===== src/rtl/simple_bus_arb_pkg.sv =====
// Shared types and helpers for the round-robin bus arbiter.
// Holds the arbiter state encoding, the index-width rule and the round-robin winner search.
package simple_bus_arb_pkg;

  localparam int unsigned MAX_MST   = 8;
  localparam int unsigned MAX_IDX_W = 3;

  typedef enum logic [0:0] {
    ARB_IDLE = 1'b0,
    ARB_BUSY = 1'b1
  } arb_state_e;

  function automatic int unsigned idx_width(input int unsigned n);
    int unsigned w;
    if (n <= 32'd2) begin
      w = 32'd1;
    end else begin
      w = $clog2(n);
    end
    return w;
  endfunction

  // Scan from last+1 with wrap; the lowest distance wins, so the loop runs far-to-near.
  function automatic int unsigned rr_pick(input logic [MAX_MST-1:0] req,
                                          input int unsigned        last,
                                          input int unsigned        n_mst);
    int unsigned pick;
    int unsigned idx;
    logic [MAX_IDX_W-1:0] sel;
    pick = last;
    for (int k = MAX_MST; k > 0; k--) begin
      idx = last + 32'(k);
      if (idx >= n_mst) begin
        idx = idx - n_mst;
      end else begin
        idx = idx;
      end
      sel = idx[MAX_IDX_W-1:0];
      if ((32'(k) <= n_mst) && req[sel]) begin
        pick = idx;
      end else begin
        pick = pick;
      end
    end
    return pick;
  endfunction

endpackage


===== src/rtl/simple_if.sv =====
// Simple memory-port interface: the master drives address, strobes and write data,
// the slave returns read data a fixed number of cycles after a read strobe.
interface simple_if #(
  parameter int ADDR_BIT_WIDTH = 2,
  parameter int DATA_BIT_WIDTH = 8
) ();
  logic [ADDR_BIT_WIDTH-1:0] addr;
  logic                      rd_req;
  logic                      wr_req;
  logic [DATA_BIT_WIDTH-1:0] wr_data;
  logic [DATA_BIT_WIDTH-1:0] rd_data;

  modport mst_port (output addr, output rd_req, output wr_req, output wr_data, input rd_data);
  modport slv_port (input addr, input rd_req, input wr_req, input wr_data, output rd_data);
endinterface


===== src/rtl/simple_bus_rd_tag_pipe.sv =====
// Delay line of {valid, issuer index}, as deep as the slave read latency, so read
// data can be steered back to the master that issued the read.
module simple_bus_rd_tag_pipe #(
  parameter int RD_LAT = 1,
  parameter int IDX_W  = 2
) (
  input  logic             i_clk,
  input  logic             i_async_rst,
  input  logic             i_vld,
  input  logic [IDX_W-1:0] i_idx,
  output logic             o_vld,
  output logic [IDX_W-1:0] o_idx
);
  logic [RD_LAT-1:0]            r_vld;
  logic [RD_LAT-1:0][IDX_W-1:0] r_idx;

  // Shift the tag one stage per cycle; reset drops every in-flight read.
  always_ff @(posedge i_clk or posedge i_async_rst) begin
    if (i_async_rst) begin
      r_vld <= '0;
      r_idx <= '0;
    end else begin
      r_vld[0] <= i_vld;
      r_idx[0] <= i_idx;
      for (int i = 1; i < RD_LAT; i++) begin
        r_vld[i] <= r_vld[i-1];
        r_idx[i] <= r_idx[i-1];
      end
    end
  end

  assign o_vld = r_vld[RD_LAT-1];
  assign o_idx = r_idx[RD_LAT-1];
endmodule


===== src/rtl/simple_bus_rr_arb.sv =====
// Round-robin arbiter sharing one simple_if slave port among N_MST masters.
// Optional grant quota (pre-emption after QUOTA cycles) enabled by SIMPLE_BUS_ARB_QUOTA_EN.
module simple_bus_rr_arb
  import simple_bus_arb_pkg::*;
#(
  parameter int N_MST          = 4,
  parameter int ADDR_BIT_WIDTH = 2,
  parameter int DATA_BIT_WIDTH = 8,
  parameter int RD_LAT         = 1,
  parameter int QUOTA          = 4
) (
  input  logic                                    i_clk,
  input  logic                                    i_async_rst,
  input  logic [N_MST-1:0]                        i_req,
  output logic [N_MST-1:0]                        o_gnt,
  input  logic [N_MST-1:0][ADDR_BIT_WIDTH-1:0]    i_mst_addr,
  input  logic [N_MST-1:0]                        i_mst_rd_req,
  input  logic [N_MST-1:0]                        i_mst_wr_req,
  input  logic [N_MST-1:0][DATA_BIT_WIDTH-1:0]    i_mst_wr_data,
  output logic [N_MST-1:0]                        o_rd_vld,
  output logic [DATA_BIT_WIDTH-1:0]               o_rd_data,
  simple_if.mst_port                              if_bus
);
  localparam int unsigned      IDX_W       = idx_width(N_MST);
  localparam logic [N_MST-1:0] LP_ONE      = {{(N_MST-1){1'b0}}, 1'b1};
  localparam logic [IDX_W-1:0] LP_LAST_RST = IDX_W'(N_MST - 1);

  arb_state_e         r_state;
  arb_state_e         w_nxt_state;
  logic [IDX_W-1:0]   r_owner;
  logic [IDX_W-1:0]   w_nxt_owner;
  logic [IDX_W-1:0]   r_last;
  logic [IDX_W-1:0]   w_nxt_last;
  logic [N_MST-1:0]   r_gnt;
  logic [N_MST-1:0]   w_nxt_gnt;
  logic [MAX_MST-1:0] w_req_pad;
  logic [IDX_W-1:0]   w_winner;
  logic [N_MST-1:0]   w_owner_oh;
  logic               w_any_req;
  logic               w_owner_req;
  logic               w_take;
  logic               w_release;
  logic               w_tag_vld;
  logic [IDX_W-1:0]   w_tag_idx;

  assign w_req_pad   = MAX_MST'(i_req);
  assign w_winner    = IDX_W'(rr_pick(w_req_pad, 32'(r_last), N_MST));
  assign w_owner_oh  = LP_ONE << r_owner;
  assign w_any_req   = |i_req;
  assign w_owner_req = |(i_req & w_owner_oh);
  assign o_gnt       = r_gnt;

`ifdef SIMPLE_BUS_ARB_QUOTA_EN
  localparam int unsigned     LP_QW        = $clog2(QUOTA) + 1;
  localparam logic [LP_QW-1:0] LP_QUOTA_TOP = LP_QW'(QUOTA - 1);

  logic [LP_QW-1:0] r_quota_cnt;
  logic             w_others;

  assign w_others = |(i_req & ~w_owner_oh);

  // Consecutive-cycle counter for the current owner; saturates when nobody else waits.
  always_ff @(posedge i_clk or posedge i_async_rst) begin
    if (i_async_rst) begin
      r_quota_cnt <= '0;
    end else if (w_take) begin
      r_quota_cnt <= '0;
    end else if ((r_state == ARB_BUSY) && (r_quota_cnt != LP_QUOTA_TOP)) begin
      r_quota_cnt <= r_quota_cnt + LP_QW'(1);
    end else begin
      r_quota_cnt <= r_quota_cnt;
    end
  end
`else
  logic w_unused_quota;
  assign w_unused_quota = (QUOTA != 0);
`endif

  // State register: arbiter state, owner, round-robin pointer and the registered grant.
  always_ff @(posedge i_clk or posedge i_async_rst) begin
    if (i_async_rst) begin
      r_state <= ARB_IDLE;
      r_owner <= '0;
      r_last  <= LP_LAST_RST;
      r_gnt   <= '0;
    end else begin
      r_state <= w_nxt_state;
      r_owner <= w_nxt_owner;
      r_last  <= w_nxt_last;
      r_gnt   <= w_nxt_gnt;
    end
  end

  // Next-state decision: take a new winner, release the bus, or hold the current owner.
  always_comb begin
    w_take    = 1'b0;
    w_release = 1'b0;
    case (r_state)
      ARB_IDLE: begin
        if (w_any_req) begin
          w_take = 1'b1;
        end else begin
          w_take = 1'b0;
        end
      end
      ARB_BUSY: begin
        if (!w_owner_req) begin
          if (w_any_req) begin
            w_take = 1'b1;
          end else begin
            w_release = 1'b1;
          end
        end else begin
`ifdef SIMPLE_BUS_ARB_QUOTA_EN
          if ((r_quota_cnt == LP_QUOTA_TOP) && w_others) begin
            w_take = 1'b1;
          end else begin
            w_take = 1'b0;
          end
`else
          w_take = 1'b0;
`endif
        end
      end
      default: begin
        w_release = 1'b1;
      end
    endcase

    w_nxt_state = r_state;
    w_nxt_owner = r_owner;
    w_nxt_last  = r_last;
    w_nxt_gnt   = r_gnt;
    if (w_take) begin
      w_nxt_state = ARB_BUSY;
      w_nxt_owner = w_winner;
      w_nxt_last  = w_winner;
      w_nxt_gnt   = LP_ONE << w_winner;
    end else if (w_release) begin
      w_nxt_state = ARB_IDLE;
      w_nxt_gnt   = '0;
    end else begin
      w_nxt_state = r_state;
    end
  end

  // Output decode: forward the owner's access to the slave; only granted strobes pass.
  always_comb begin
    if (r_state == ARB_BUSY) begin
      if_bus.addr    = i_mst_addr[r_owner];
      if_bus.wr_data = i_mst_wr_data[r_owner];
      if_bus.rd_req  = |(i_mst_rd_req & r_gnt);
      if_bus.wr_req  = |(i_mst_wr_req & r_gnt);
    end else begin
      if_bus.addr    = '0;
      if_bus.wr_data = '0;
      if_bus.rd_req  = 1'b0;
      if_bus.wr_req  = 1'b0;
    end

    if (w_tag_vld) begin
      o_rd_vld = LP_ONE << w_tag_idx;
    end else begin
      o_rd_vld = '0;
    end
  end

  assign o_rd_data = if_bus.rd_data;

  simple_bus_rd_tag_pipe #(
    .RD_LAT (RD_LAT),
    .IDX_W  (IDX_W)
  ) u_rd_tag_pipe (
    .i_clk       (i_clk),
    .i_async_rst (i_async_rst),
    .i_vld       (if_bus.rd_req),
    .i_idx       (r_owner),
    .o_vld       (w_tag_vld),
    .o_idx       (w_tag_idx)
  );
endmodule


===== src/flat_wrapper.sv =====
// flat-port wrapper written by rule: the top's interface ports become plain ports
module simple_bus_rr_arb_flat import simple_bus_arb_pkg::*;
#(
  parameter int N_MST          = 4,
  parameter int ADDR_BIT_WIDTH = 2,
  parameter int DATA_BIT_WIDTH = 8,
  parameter int RD_LAT         = 1,
  parameter int QUOTA          = 4
)
  (i_clk, i_async_rst, i_req, o_gnt, i_mst_addr, i_mst_rd_req, i_mst_wr_req, i_mst_wr_data, o_rd_vld, o_rd_data, if_bus_addr, if_bus_rd_req, if_bus_wr_req, if_bus_wr_data, if_bus_rd_data);
  simple_if #(.ADDR_BIT_WIDTH(ADDR_BIT_WIDTH), .DATA_BIT_WIDTH(DATA_BIT_WIDTH)) if_bus_i ();
  input  logic i_clk;
  input  logic i_async_rst;
  input  logic [N_MST-1:0] i_req;
  output logic [N_MST-1:0] o_gnt;
  input  logic [N_MST-1:0][ADDR_BIT_WIDTH-1:0] i_mst_addr;
  input  logic [N_MST-1:0] i_mst_rd_req;
  input  logic [N_MST-1:0] i_mst_wr_req;
  input  logic [N_MST-1:0][DATA_BIT_WIDTH-1:0] i_mst_wr_data;
  output logic [N_MST-1:0] o_rd_vld;
  output logic [DATA_BIT_WIDTH-1:0] o_rd_data;
  output wire logic [$bits(if_bus_i.addr)-1:0] if_bus_addr;
  output wire logic [$bits(if_bus_i.rd_req)-1:0] if_bus_rd_req;
  output wire logic [$bits(if_bus_i.wr_req)-1:0] if_bus_wr_req;
  output wire logic [$bits(if_bus_i.wr_data)-1:0] if_bus_wr_data;
  input wire logic [$bits(if_bus_i.rd_data)-1:0] if_bus_rd_data;
  assign if_bus_addr = if_bus_i.addr;
  assign if_bus_rd_req = if_bus_i.rd_req;
  assign if_bus_wr_req = if_bus_i.wr_req;
  assign if_bus_wr_data = if_bus_i.wr_data;
  assign if_bus_i.rd_data = if_bus_rd_data;
  simple_bus_rr_arb #(.N_MST(N_MST), .ADDR_BIT_WIDTH(ADDR_BIT_WIDTH), .DATA_BIT_WIDTH(DATA_BIT_WIDTH), .RD_LAT(RD_LAT), .QUOTA(QUOTA)) u_core (.i_clk(i_clk), .i_async_rst(i_async_rst), .i_req(i_req), .o_gnt(o_gnt), .i_mst_addr(i_mst_addr), .i_mst_rd_req(i_mst_rd_req), .i_mst_wr_req(i_mst_wr_req), .i_mst_wr_data(i_mst_wr_data), .o_rd_vld(o_rd_vld), .o_rd_data(o_rd_data), .if_bus(if_bus_i));
endmodule

===== config.mk =====
export PLATFORM = ihp-sg13g2
export DESIGN_NAME = simple_bus_rr_arb_flat
export DESIGN_NICKNAME = d
export VERILOG_FILES = /design/src/rtl/simple_bus_arb_pkg.sv /design/src/rtl/simple_if.sv /design/src/rtl/simple_bus_rd_tag_pipe.sv /design/src/rtl/simple_bus_rr_arb.sv /design/src/flat_wrapper.sv
export SDC_FILE = /design/constraint.sdc
export NUM_CORES = 1
export LEC_CHECK = 0
export ABC_AREA = 1
export BUFFER_PORTS_ARGS = -buffer_cell sg13g2_buf_2
export CAP_MARGIN = 10
export CORE_MARGIN = 25
export CORE_UTILIZATION = 25
export CTS_CLUSTER_DIAMETER = 40
export DETAILED_ROUTE_END_ITERATION = 6
export PLACE_DENSITY = 0.61
export SETUP_SLACK_MARGIN = 0.1
export SYNTH_ARGS = -nofsm -noshare
export SYNTH_HDL_FRONTEND = slang
export SYNTH_HIERARCHICAL = 1
export SYNTH_SLANG_ARGS = --single-unit

===== constraint.sdc =====
create_clock -name i_clk -period 3.07 [get_ports i_clk]
set_clock_uncertainty 0.1 [all_clocks]
set_input_delay 0.307 -clock i_clk [delete_from_list [all_inputs] [get_ports i_clk]]
set_output_delay 0.307 -clock i_clk [all_outputs]
set_load 0.005 [all_outputs]

[After elaboration in Yosys (flattened, before gate mapping)]
Cells that the tools add are included.
Operators by class
  add/sub/neg operators: 8
  order comparisons: 9
  shift-type cells: 3
  muxes and demuxes: 35
  bitwise logic cells: 4
  reductions and logical operators: 5
Operators by type and width (number)
  $ge 32x3->1 const B: 3
  $bmux 8 s2: 1
  $lt 3x4->1 const B: 4
  $mux 8: 2
  $reduce_or 4->1: 4
  $mux 1: 13
  $and 4x4->4: 3
  $bmux 1 s3: 4
  $mux 2: 6
  $mux 3: 4
  $mux 4: 3
  $shl 1x2->4 const A: 3
  $sub 3x3->3 const B: 4
  $add 2x2->3 const B: 2
  $add 2x3->4 const B: 1
  $bmux 2 s2: 1
  $ge 4x3->1 const B: 1
  $add 2x1->3 const B: 1
  $lt 2x3->1 const B: 1
  $pmux 1 s2: 1
  $reduce_bool 2->1: 1
  $not 1->1: 1
Word-level totals
  register bits: 12
  input bits: 62
  output and inout port bits: 28
  word-level logic and storage cells: 70

[Depth between registers and ports, before layout]
Gate-level depths: netlist (run 1).
  depth after elaboration: 11
  mapped depth: 11

[Modules after synthesis]
The synthesis (run 1) kept the hierarchy.
Modules (own cells, without submodules)
  simple_bus_rr_arb: instances 1, cells each 192, area each 1986.8 um^2
  simple_bus_rd_tag_pipe: instances 1, cells each 4, area each 154.2 um^2

[Least setup slack after synthesis (run 1)]
Ideal clock, no wire load.
  path type: input to register
  from: input i_req[1]
  to: register u_core.r_gnt[0] (netlist: u_core/o_gnt[0])
  library setup time: 117 ps
  arrival: 796 ps
  path slack: 2057 ps
  cell stages on the path: 7
  cell sequence: inv_4 > nand4_1 > nand2_2 > inv_4 > a21oi_2 > nand2_1 > nand2_1
Between the ends
  word-level cells in the longest chain between the ends: 8
  elaborated cells on any way between the ends: 24
  those cells by class: 1 x shift; 19 x mux; 1 x bitwise; 3 x reduce/logical
RTL lines
  from (decl): line flat_wrapper.sv:14  | input logic [N_MST-1:0] i_req;
  $bmux 1 s3: line simple_bus_arb_pkg.sv:39  | if ((32'(k) <= n_mst) && req[sel]) begin
  $mux 1 (not written as such): line simple_bus_arb_pkg.sv:39
  $mux 2 (4 in a row): line simple_bus_arb_pkg.sv:39
  $shl 1x2->4: line simple_bus_rr_arb.sv:138  | w_nxt_gnt = LP_ONE << w_winner;
  $mux 4: line simple_bus_rr_arb.sv:134  | if (w_take) begin
  to (signal assigned): line simple_bus_rr_arb.sv:90  | r_gnt <= w_nxt_gnt;
  to (decl): line simple_bus_rr_arb.sv:34  | logic [N_MST-1:0] r_gnt;
Parallel ways exist; a longest one is shown, timed or not. The select of a mux whose other input is x is not followed.
A chain may end at the register's enable or synchronous reset.

[Worst setup path in the final report (run 1)]
  from: register u_core.r_owner[1]
  to: output if_bus_wr_data[3]
Between the ends
  word-level cells in the longest chain between the ends: 3
RTL lines
  from (decl): line simple_bus_rr_arb.sv:30  | logic [IDX_W-1:0] r_owner;
  from (signal assigned): line simple_bus_rr_arb.sv:88  | r_owner <= w_nxt_owner;
  $bmux 8 s2: line simple_bus_rr_arb.sv:151  | if_bus.wr_data = i_mst_wr_data[r_owner];
  $mux 8 (not written as such): line simple_bus_rr_arb.sv:151
  $mux 8: line simple_bus_rr_arb.sv:149  | if (r_state == ARB_BUSY) begin
  to (decl): line flat_wrapper.sv:25  | output wire logic [$bits(if_bus_i.wr_data)-1:0] if_bus_wr_data;
No other way between the ends. The select of a mux whose other input is x is not followed.

==> results of run 1 <==
-- worst max-delay path by stage --
stage / to / slack [ns] / depth (start not counted)
floorplan: u_core/o_gnt[0] / 2.06 / 7
global placement: if_bus_wr_data[3] / 1.64 / 6
detailed placement: if_bus_wr_data[3] / 1.63 / 6
CTS: if_bus_wr_data[3] / 1.43 / 6
global route: if_bus_wr_data[4] / 1.31 / 6
finish: if_bus_wr_data[3] / 1.45 / 6
-- sequential cells by signal (all words and copies together) (netlist names) --
signal	flops
u_core/o_gnt	4
u_core/r_last	2
u_core/r_owner	2
u_core/r_state	1
u_core/u_rd_tag_pipe/o_idx	2
u_core/u_rd_tag_pipe/o_vld	1
-- cell usage in the layout, fill, tap and decap left out --
master | Yosys | layout
sg13g2_xor2_1 | 1 | 1
sg13g2_buf_1 | 15 | 10
sg13g2_inv_1 | 24 | 24
sg13g2_nor3_1 | 4 | 4
sg13g2_nand2b_1 | 20 | 20
sg13g2_nand2_1 | 38 | 38
sg13g2_nor2b_1 | 1 | 1
sg13g2_nand3_1 | 18 | 18
sg13g2_a221oi_1 | 2 | 2
sg13g2_nand2_2 | 6 | 6
sg13g2_inv_8 | 1 | 1
sg13g2_inv_2 | 2 | 2
sg13g2_inv_4 | 4 | 4
sg13g2_dfrbpq_1 | 12 | 12
sg13g2_nor2_1 | 4 | 4
sg13g2_o21ai_1 | 13 | 13
sg13g2_buf_4 | 0 | 3
sg13g2_nor2_2 | 4 | 4
sg13g2_buf_2 | 0 | 73
sg13g2_xnor2_1 | 1 | 1
sg13g2_a21oi_2 | 1 | 1
sg13g2_a21oi_1 | 23 | 23
sg13g2_nand4_1 | 1 | 1
-- layout make-up --
class                           count  area [µm²]  share of cell area, %
Clock buffer                        3        43.5                   1.56
Multi-Input combinational cell    137        1210                   43.6
Sequential cell                    12         588                   21.1
Inverter                           31         207                   7.42
Timing Repair Buffer               83         735                   26.4
-- per-stage QoR --
| stage | instances | worst slack [ns] | instance area (µm²) |
|---|---|---|---|
| after global placement | 263 | 1.64 | 2740 |
| after CTS | 266 | 1.43 | 2790 |
| after floorplan | 196 | 2.06 | 2140 |
| after detailed placement | 263 | 1.63 | 2740 |
| final | 266 | 1.45 | 2790 |
| after global routing | 266 | 1.31 | 2790 |
-- power by group through the flow --
stage	Sequential [W]	Clock, W	Combinational (W)
finish	0.000339	0.0000650	0.000580
CTS	0.000340	0.0000673	0.000586
global placement	0.000341	0	0.000577
detailed placement	0.000342	0	0.000584
floorplan	0.000330	0	0.000395
global route	0.000346	0.0000728	0.000660
-- routing by layer --
| metal | part of all wire, % | track usage, % | vias to the layer above |
|---|---|---|---|
| Metal1 | - | - | 767 |
| Metal2 | 51 | 10.3 | 610 |
| Metal3 | 49 | 6.51 | 2 |
| Metal4 | 0.11 | 0 | 0 |
| Metal5 | 0 | 0 | - |
-- kinds of logic (layout without fill, tap and decap cells) --
kind of cell	count (synthesis)	in the layout	share of synthesized area, %
xor gates and xnor gates	2	2	1.36
buffers and inverters	47	117	15.8
AOI/OAI and AO/OA	39	39	17.3
and+or+nand+nor	96	96	38.1
DFF	12	12	27.5
==> run summary, run 1 <==
=================================================================================
Critical Path Max Stage Delay ......................................      0.20 ns
Final period demand of the worst path ..............................      1.62 ns
Most frequent cell after synthesis ................................. sg13g2_nand2_1
Final hold violation count .........................................            0
TritonCTS buffer count .............................................            3
Num rows ...........................................................           24
Total gr overflow ..................................................            0
Quantity of I/O buffers inserted on ports ..........................           73
Post-layout power ..................................................   0.000984 W
Mapped Cells .......................................................          196
Worst path slowest cell ............................................ sg13g2_dfrbpq_1
Critical path cell sequence ........................................ inv_1 -> buf_1 -> buf_1 -> nand3_1 -> a21oi_1 -> buf_2
Comb power frac ....................................................        58.9%
CTS clock-pin slew for the worst setup and hold paths ..............      0.04 ns
Critical Path RT ...................................................      2.66 ns
Number of DRC violations after detailed-routing iteration 0 ........           85
Core region area ...................................................  0.00832 mm²
Relative slew margins ..............................................        91.4%
TNS Setup ..........................................................         0 ns
Effective utilization at floorplan .................................        25.7%
Total buffers and inverters traversed by the critical path .........            4
Portion of the post-synthesis area used by sequential elements .....        27.5%
Launch point of the worst reg-to-reg path .......................... u_core/r_owner[0]
CP top delay family ................................................ buffers and inverters
R2r endpoint ....................................................... u_core/o_gnt[0]
Filler cell count in the final layout ..............................          578
Post-synthesis instance area .......................................  0.00214 mm²
Number of routed nets with antenna violations ......................            0
Critical path start-end classification ............................. register to primary output
Sequential fraction of design power ................................        34.5%
First-pass GRT wire length .........................................      9270 µm
Leading cell types by count after synthesis ........................ 38 x sg13g2_nand2_1, 24 x sg13g2_inv_1, 23 x sg13g2_a21oi_1
Leakage power of the design ........................................       357 nW
Die Area ...........................................................   0.0203 mm²
Post-synth net total ...............................................          258
Overall Global Routing Usage .......................................        4.09%
N_diodes ...........................................................            0
CTS HTree Levels ...................................................            1
Post-CTS setup repair buffer count .................................            0
Max-fanout violation count .........................................            0
Number of hold buffers added after CTS .............................            0
Number of buffers on the longest clock path ........................            2
Fraction of the cycle the final worst path needs ...................        52.7%
Startpoint of the lowest-slack hold path ........................... u_core/r_owner[1]
Net Switching ......................................................   0.000403 W
Number of nets in the layout .......................................          330
Unrepaired setup endpoints after global routing ....................           no
Metal3 routed wirelength ...........................................      3060 µm
Worst hold path endpoint ........................................... u_core/u_rd_tag_pipe/o_idx[1]
Switching Fraction .................................................        41.0%
Outcome ............................................................    completed
Number of different library cells in the post-synthesis netlist ....           22
Pin count of the biggest net entering global routing ...............            9
Cell occurring most often along the worst timing path .............. sg13g2_buf_1
Top-area cell type share of the netlist area .......................        27.5%
Routed via count ...................................................         1379
Detailed-routing wirelength on Metal2 ..............................      3200 µm
Max Clock Freq .....................................................    0.618 GHz
Clock latency of the later-clocked register in the worst-skew pair .      0.17 ns
Vias in the first global route .....................................         1420
Layout cell share with drive strength beyond 1 .....................        35.3%
Detailed-router iteration count before antenna repair ..............            4
Clk pwr share ......................................................         6.6%
Internal cell power ................................................   0.000581 W
Critical path startpoint category ..................................     register
Clock tree from TritonCTS ..........................................         done
Highest fanout seen on the critical path ...........................            8
Slew Limit Fails ...................................................            0
Dominant cell type by area after synthesis ......................... sg13g2_dfrbpq_1
Root Buffer ........................................................ sg13g2_buf_4
Per-instance average area after synthesis ..........................     10.9 µm²
Number of sinks driven by the clock tree ...........................           12
Maximum resistive drop on vdd ......................................      1.31 mV
Estimated wirelength of the detail-placed design ...................      5580 µm
Die W ..............................................................       143 µm
Most used flip-flop cell after synthesis ........................... sg13g2_dfrbpq_1
Antenna violations before repair ...................................            0
Vias per cell ......................................................         5.18
Share of the core filled with cells ................................        33.5%
Min Hold Slack .....................................................     0.137 ns
Endpoint arrival time on the critical path .........................      1.21 ns
Metal4 wire length .................................................         7 µm
Critical Path Start ................................................ u_core/r_owner[1]
DRC violation count after routing ..................................            0
Number of warnings issued by yosys .................................            5
Dominant cells by area after synthesis ............................. sg13g2_dfrbpq_1 27%, sg13g2_nand2_1 13%, sg13g2_a21oi_1 9.7%, sg13g2_nand2b_1 8.5%, sg13g2_nand3_1 7.6%
Vert. Die Dim ......................................................       143 µm
Worst min path class ............................................... register to register
Routability congestion estimate ....................................        0.611
Final routed wire length divided by cell count .....................      23.6 µm
Power per unit of standard cell area ...............................   353 mW/mm²
Worst setup slack for register-to-register paths ...................      1.78 ns
# Taps .............................................................            0
Final Setup Violations .............................................            0
Pin slew with the least headroom to its limit ......................     0.216 ns
Synth-to-Final Area Change .........................................        30.2%
Number of instances on the worst hold path .........................            0
Crit end category .................................................. primary output
Cells on worst reg2reg path ........................................            9
MaxCap Viol Count ..................................................            0
Post-CTS Resized ...................................................            0
Overall routed net length ..........................................      6270 µm
IO Count ...........................................................           90
Synthesized flop and latch total ...................................           12
=================================================================================
Note: power is estimated with default switching activity, not from simulation.
==> run 2: changes to the inputs <==
Clock period 3.07 ns to 1.5 ns, I/O delays scaled along.
==> run 2 against run 1 <==
Effect of this change:
- core utilization increased by 0.48 points
- global-route usage about the same
- final cell count increased by 1.1%
- clock power increased by 110%
- sequential power increased by 110%
==> run summary, run 2 (synthesized netlist as in run 1, its figures left out) <==
=================================================================================
Core region area ...................................................  0.00832 mm²
First-pass GRT wire length .........................................      9360 µm
Max Clock Freq .....................................................    0.771 GHz
Unrepaired setup endpoints after global routing ....................          yes
Comb power frac ....................................................        59.7%
Launch point of the worst reg-to-reg path .......................... u_core/r_last[0]
Flip-flop count of the largest register after layout ...............            4
Overall Global Routing Usage .......................................        4.13%
Switching Fraction .................................................        40.7%
Worst min path class ............................................... input port to async pin
Final period demand of the worst path ..............................      1.30 ns
Die W ..............................................................       143 µm
Last element of the critical path .................................. if_bus_addr[0]
Num rows ...........................................................           24
R2r endpoint ....................................................... u_core/o_gnt[1]
Clock latency of the later-clocked register in the worst-skew pair .      0.17 ns
Layout Cells excl Fill .............................................          269
IO Count ...........................................................           90
Detailed-router iteration count before antenna repair ..............            4
Routability congestion estimate ....................................        0.606
Max-fanout violation count .........................................            0
Synth-to-Final Area Change .........................................        32.0%
MaxCap Viol Count ..................................................            0
Critical path start-end classification ............................. register to primary output
Cells on worst reg2reg path ........................................            8
Layout cell share with drive strength beyond 1 .....................        37.5%
Pin slew with the least headroom to its limit ......................     0.220 ns
Slew Limit Fails ...................................................            0
Highest fanout seen on the critical path ...........................            8
Clock tree from TritonCTS ..........................................         done
Number of routed nets with antenna violations ......................            0
Final hold violation count .........................................            0
DP Cell Count ......................................................          263
N_diodes ...........................................................            0
TNS Setup ..........................................................         0 ns
CTS clock-pin slew for the worst setup and hold paths ..............      0.04 ns
Crit end category .................................................. primary output
Leading cell types in the layout, fill and taps excluded ........... 77 x sg13g2_buf_2, 38 x sg13g2_nand2_1, 23 x sg13g2_inv_1, 23 x sg13g2_a21oi_1, 20 x sg13g2_nand2b_1
TritonCTS buffer count .............................................            3
Fraction of the cycle the final worst path needs ...................        86.4%
Pin count of the biggest net entering global routing ...............            9
Clk pwr share ......................................................         6.5%
Critical Path Start ................................................ u_core/r_owner[0]
Vias per cell ......................................................         5.19
Power per unit of standard cell area ...............................   729 mW/mm²
Root Buffer ........................................................ sg13g2_buf_4
Internal cell power ................................................    0.00122 W
Number of nets in the layout .......................................          333
DRC violation count after routing ..................................            0
Number of hold buffers added after CTS .............................            0
Endpoint arrival time on the critical path .........................      1.05 ns
Estimated wirelength of the detail-placed design ...................      5670 µm
Antenna violations before repair ...................................            0
Critical Path RT ...................................................      1.25 ns
Relative slew margins ..............................................        91.2%
Filler cell count in the final layout ..............................          573
CTS HTree Levels ...................................................            1
Sequential fraction of design power ................................        33.7%
Overall routed net length ..........................................      6460 µm
Worst setup slack for register-to-register paths ...................      0.25 ns
Post-route cell area ...............................................  0.00283 mm²
Vert. Die Dim ......................................................       143 µm
Die Area ...........................................................   0.0203 mm²
Maximum resistive drop on vdd ......................................      6.69 mV
Number of sinks driven by the clock tree ...........................           12
# Taps .............................................................            0
Most common library cell in the layout ignoring fill and taps ...... sg13g2_buf_2
Effective utilization at floorplan .................................        25.7%
Routed via count ...................................................         1395
Number of DRC violations after detailed-routing iteration 0 ........           88
Quantity of I/O buffers inserted on ports ..........................           73
Net Switching ......................................................   0.000840 W
Critical path startpoint category ..................................     register
Total gr overflow ..................................................            0
Share of the core filled with cells ................................        34.0%
Vias in the first global route .....................................         1433
Final Setup Violations .............................................            0
Number of buffers on the longest clock path ........................            2
Placed Area ........................................................  0.00275 mm²
Outcome ............................................................    completed
Leakage power of the design ........................................       355 nW
Final routed wire length divided by cell count .....................      24.0 µm
=================================================================================
run 2: cell types whose count changed in the layout (fill, tap and decap cells not counted), sizes merged:
cell / previous run / this run
buf: 86 / 89
run 2: how the worst min path moves through the flow:
stage,slack (ns),to,start,depth (start not counted)
detailed placement,0.13,u_core/u_rd_tag_pipe/o_idx[1],u_core/r_owner[1],0
floorplan,0.10,u_core/u_rd_tag_pipe/o_idx[1],u_core/r_owner[1],0
global placement,0.13,u_core/u_rd_tag_pipe/o_idx[1],u_core/r_owner[1],0
CTS,0.09,u_core/o_gnt[3],i_async_rst,2
finish,0.1,u_core/o_gnt[3],i_async_rst,2
global route,0.09,u_core/o_gnt[3],i_async_rst,2
run 2: worst max-delay path: stages (launching register included):
cell and delay (ns):
sg13g2_dfrbpq_2 0.22, sg13g2_inv_2 0.07, sg13g2_buf_2 0.12, sg13g2_buf_2 0.11
sg13g2_a21oi_1 0.08, sg13g2_o21ai_1 0.09, sg13g2_a21oi_1 0.09, sg13g2_buf_2 0.10
run 2: layout make-up:
type	instances	area [µm²]	share of cell area, %
clock buffers	3	43.5	1.54
flip-flops and latches	12	590	20.9
multi-input cells	137	1210	42.9
repair buffers	86	771	27.3
inverters	31	209	7.38
run 2: layer usage:
layer | vias up | part of all wire (%) | track usage, % | routed length, µm
Metal5 | - | 0 | 0 | 0
Metal1 | 773 | - | - | -
Metal3 | 11 | 46 | 6.30 | 3000
Metal2 | 611 | 53 | 10.8 | 3410
Metal4 | 0 | 0.91 | 0 | 59
run 2: what timing repair did:
action / in CTS / in global routing
setup buffers: 0 / 3
resized for setup: 2 / 4
setup endpoints to repair: 9 / 10
run 2: power groups by stage:
stage | Sequential [W] | Clock (W) | Combinational, W
6_report | 0.000695 | 0.000135 | 0.00123
5_1_grt | 0.000712 | 0.000150 | 0.00140
4_1_cts | 0.000701 | 0.000140 | 0.00121
3_5_place_dp | 0.000703 | 0 | 0.00120
3_3_place_gp | 0.000699 | 0 | 0.00119
2_1_floorplan | 0.000676 | 0 | 0.000809
run 2: through the flow:
stage	power, W	hold slack (ns)	worst slack, ns
2_1_floorplan	0.00149	0.103	0.524
3_3_place_gp	0.00189	0.125	0.258
3_5_place_dp	0.00191	0.126	0.232
4_1_cts	0.00205	0.0923	0.106
5_1_grt	0.00226	0.0947	0.0882
6_report	0.00206	0.0980	0.203
==> run 3: changes to the inputs <==
Settings changed: CELL_PAD_IN_SITES_DETAIL_PLACEMENT set to 1, CELL_PAD_IN_SITES_GLOBAL_PLACEMENT set to 2, CORE_UTILIZATION 25 to 23, PLACE_DENSITY 0.61 to 0.94.
==> run 3 against run 2 <==
Effect of this change:
- die area grew 5.6%
- total power grew 0.79%
- first-iteration DRC count shrank 51%
- combinational power is essentially flat
- worst setup slack lost 0.026 ns
- clock power is essentially flat
- via count grew 2.4%
- sequential cell count is the same
- wire length grew 14%
==> run summary, run 3 (synthesized netlist as in run 1, its figures left out) <==
=================================================================================
Number of sinks driven by the clock tree ...........................           12
Overall Global Routing Usage .......................................        4.38%
Routability congestion estimate ....................................        0.604
Synth-to-Final Area Change .........................................        30.8%
Most common library cell in the layout ignoring fill and taps ...... sg13g2_buf_2
Routed via count ...................................................         1429
# Taps .............................................................            0
CTS HTree Levels ...................................................            1
Fraction of the cycle the final worst path needs ...................        88.1%
Area used by multi-input combinational logic .......................  0.00121 mm²
Clock tree from TritonCTS ..........................................         done
Max-fanout violation count .........................................            0
Sequential fraction of design power ................................        33.6%
Leading cell types in the layout, fill and taps excluded ........... 75 x sg13g2_buf_2, 38 x sg13g2_nand2_1, 24 x sg13g2_inv_1
First-pass GRT wire length .........................................     10500 µm
Filler cell count in the final layout ..............................          742
Clk pwr share ......................................................         6.5%
CTS clock-pin slew for the worst setup and hold paths ..............      0.04 ns
Maximum resistive drop on vdd ......................................      8.50 mV
Critical path startpoint category ..................................     register
TNS Setup ..........................................................         0 ns
Leakage power of the design ........................................       374 nW
Critical path start-end classification ............................. register to primary output
Final period demand of the worst path ..............................      1.32 ns
Vias in the first global route .....................................         1460
Number of buffers on the longest clock path ........................            2
DRC violation count after routing ..................................            0
Flip-flop count of the largest register after layout ...............            4
Quantity of I/O buffers inserted on ports ..........................           73
Register Area ......................................................      590 µm²
Max Clock Freq .....................................................    0.756 GHz
Number of nets in the layout .......................................          331
IO Count ...........................................................           90
Internal cell power ................................................    0.00120 W
R2r endpoint ....................................................... u_core/o_gnt[0]
Highest fanout seen on the critical path ...........................            8
Crit end category .................................................. primary output
Number of routed nets with antenna violations ......................            0
Cells on worst reg2reg path ........................................            8
Antenna violations before repair ...................................            0
Die Area ...........................................................   0.0215 mm²
Vert. Die Dim ......................................................       146 µm
Final hold violation count .........................................            0
Estimated wirelength of the detail-placed design ...................      6560 µm
Total gr overflow ..................................................            0
Worst min path class ............................................... input port to async pin
Critical Path RT ...................................................      1.25 ns
Vias per cell ......................................................         5.35
Outcome ............................................................    completed
Net Switching ......................................................   0.000876 W
Final Setup Violations .............................................            0
Endpoint arrival time on the critical path .........................      1.07 ns
N_diodes ...........................................................            0
Unrepaired setup endpoints after global routing ....................           no
Clock latency of the later-clocked register in the worst-skew pair .      0.17 ns
Worst setup slack for register-to-register paths ...................      0.25 ns
Effective utilization at floorplan .................................        23.6%
Post-CTS setup repair buffer count .................................            0
Slew Limit Fails ...................................................            0
Detailed-router iteration count before antenna repair ..............            4
TritonCTS buffer count .............................................            3
Relative slew margins ..............................................        91.6%
Die W ..............................................................       146 µm
Power per unit of standard cell area ...............................   742 mW/mm²
Num rows ...........................................................           25
Comb power frac ....................................................        59.9%
Launch point of the worst reg-to-reg path .......................... u_core/r_last[0]
MaxCap Viol Count ..................................................            0
Root Buffer ........................................................ sg13g2_buf_4
Number of hold buffers added after CTS .............................            0
Min Hold Slack .....................................................    0.0980 ns
Overall routed net length ..........................................      7350 µm
Pin count of the biggest net entering global routing ...............            9
Core region area ...................................................  0.00907 mm²
Pin slew with the least headroom to its limit ......................     0.211 ns
Final routed wire length divided by cell count .....................      27.5 µm
Number of DRC violations after detailed-routing iteration 0 ........           43
Switching Fraction .................................................        42.2%
Layout cell share with drive strength beyond 1 .....................        36.3%
=================================================================================
-- run 3: final cells by class --
| cell class | count | share of cell area [%] |
|---|---|---|
| inverters | 31 | 7.39 |
| clock buffers | 3 | 1.56 |
| repair buffers | 84 | 26.6 |
| flip-flops and latches | 12 | 21.1 |
| multi-input cells | 137 | 43.4 |
-- run 3: layer usage --
metal	track usage (%)	routed length (µm)	up-vias
Metal4	0.0214	39	0
Metal5	0	0	-
Metal1	-	-	766
Metal2	11.3	4040	655
Metal3	6.75	3270	8
-- run 3: worst max-delay path by stage --
stage / endpoint / startpoint / cells after the start / slack, ns
finish: if_bus_wr_data[2] / u_core/r_owner[0] / 7 / 0.18
global route: if_bus_wr_data[2] / u_core/r_owner[0] / 7 / 0.07
CTS: if_bus_wr_data[4] / u_core/r_owner[0] / 7 / 0.15
detailed placement: u_core/o_gnt[0] / u_core/r_last[0] / 8 / 0.25
global placement: u_core/o_gnt[0] / u_core/r_last[0] / 8 / 0.28
floorplan: u_core/o_gnt[1] / u_core/r_last[0] / 10 / 0.52
-- run 3: per-stage QoR --
step                      power [W]  instance area, µm²  std cells  util (%)  setup slack, ns
final                       0.00208                2800        267      30.9            0.178
after floorplan             0.00149                2140        196         -            0.524
after detailed placement    0.00194                2750        264      30.3            0.252
after CTS                   0.00208                2800        267      30.8            0.145
after global placement      0.00190                2750        264      30.3            0.277
after global routing        0.00226                2800        267      30.9           0.0662
-- run 3: critical path: stages, from the launching register on --
cell and delay (ns):
sg13g2_dfrbpq_2 0.24, sg13g2_inv_2 0.08, sg13g2_buf_2 0.12, sg13g2_buf_2 0.13, sg13g2_a21oi_1 0.08, sg13g2_o21ai_1 0.06, sg13g2_a21oi_1 0.09, sg13g2_buf_2 0.11
-- run 3: power by group through the flow --
stage / combinational, W / sequential (W) / clock (W)
floorplan: 0.000809 / 0.000676 / 0
global placement: 0.00121 / 0.000698 / 0
detailed placement: 0.00124 / 0.000703 / 0
CTS: 0.00124 / 0.000700 / 0.000139
global route: 0.00140 / 0.000712 / 0.000149
finish: 0.00124 / 0.000698 / 0.000136
-- run 3: what timing repair did --
item	4_1_cts	5_1_grt
pin swaps	0	0
endpoints found under the setup margin	4	4
hold endpoints to repair	0	0
gates resized for setup	1	1
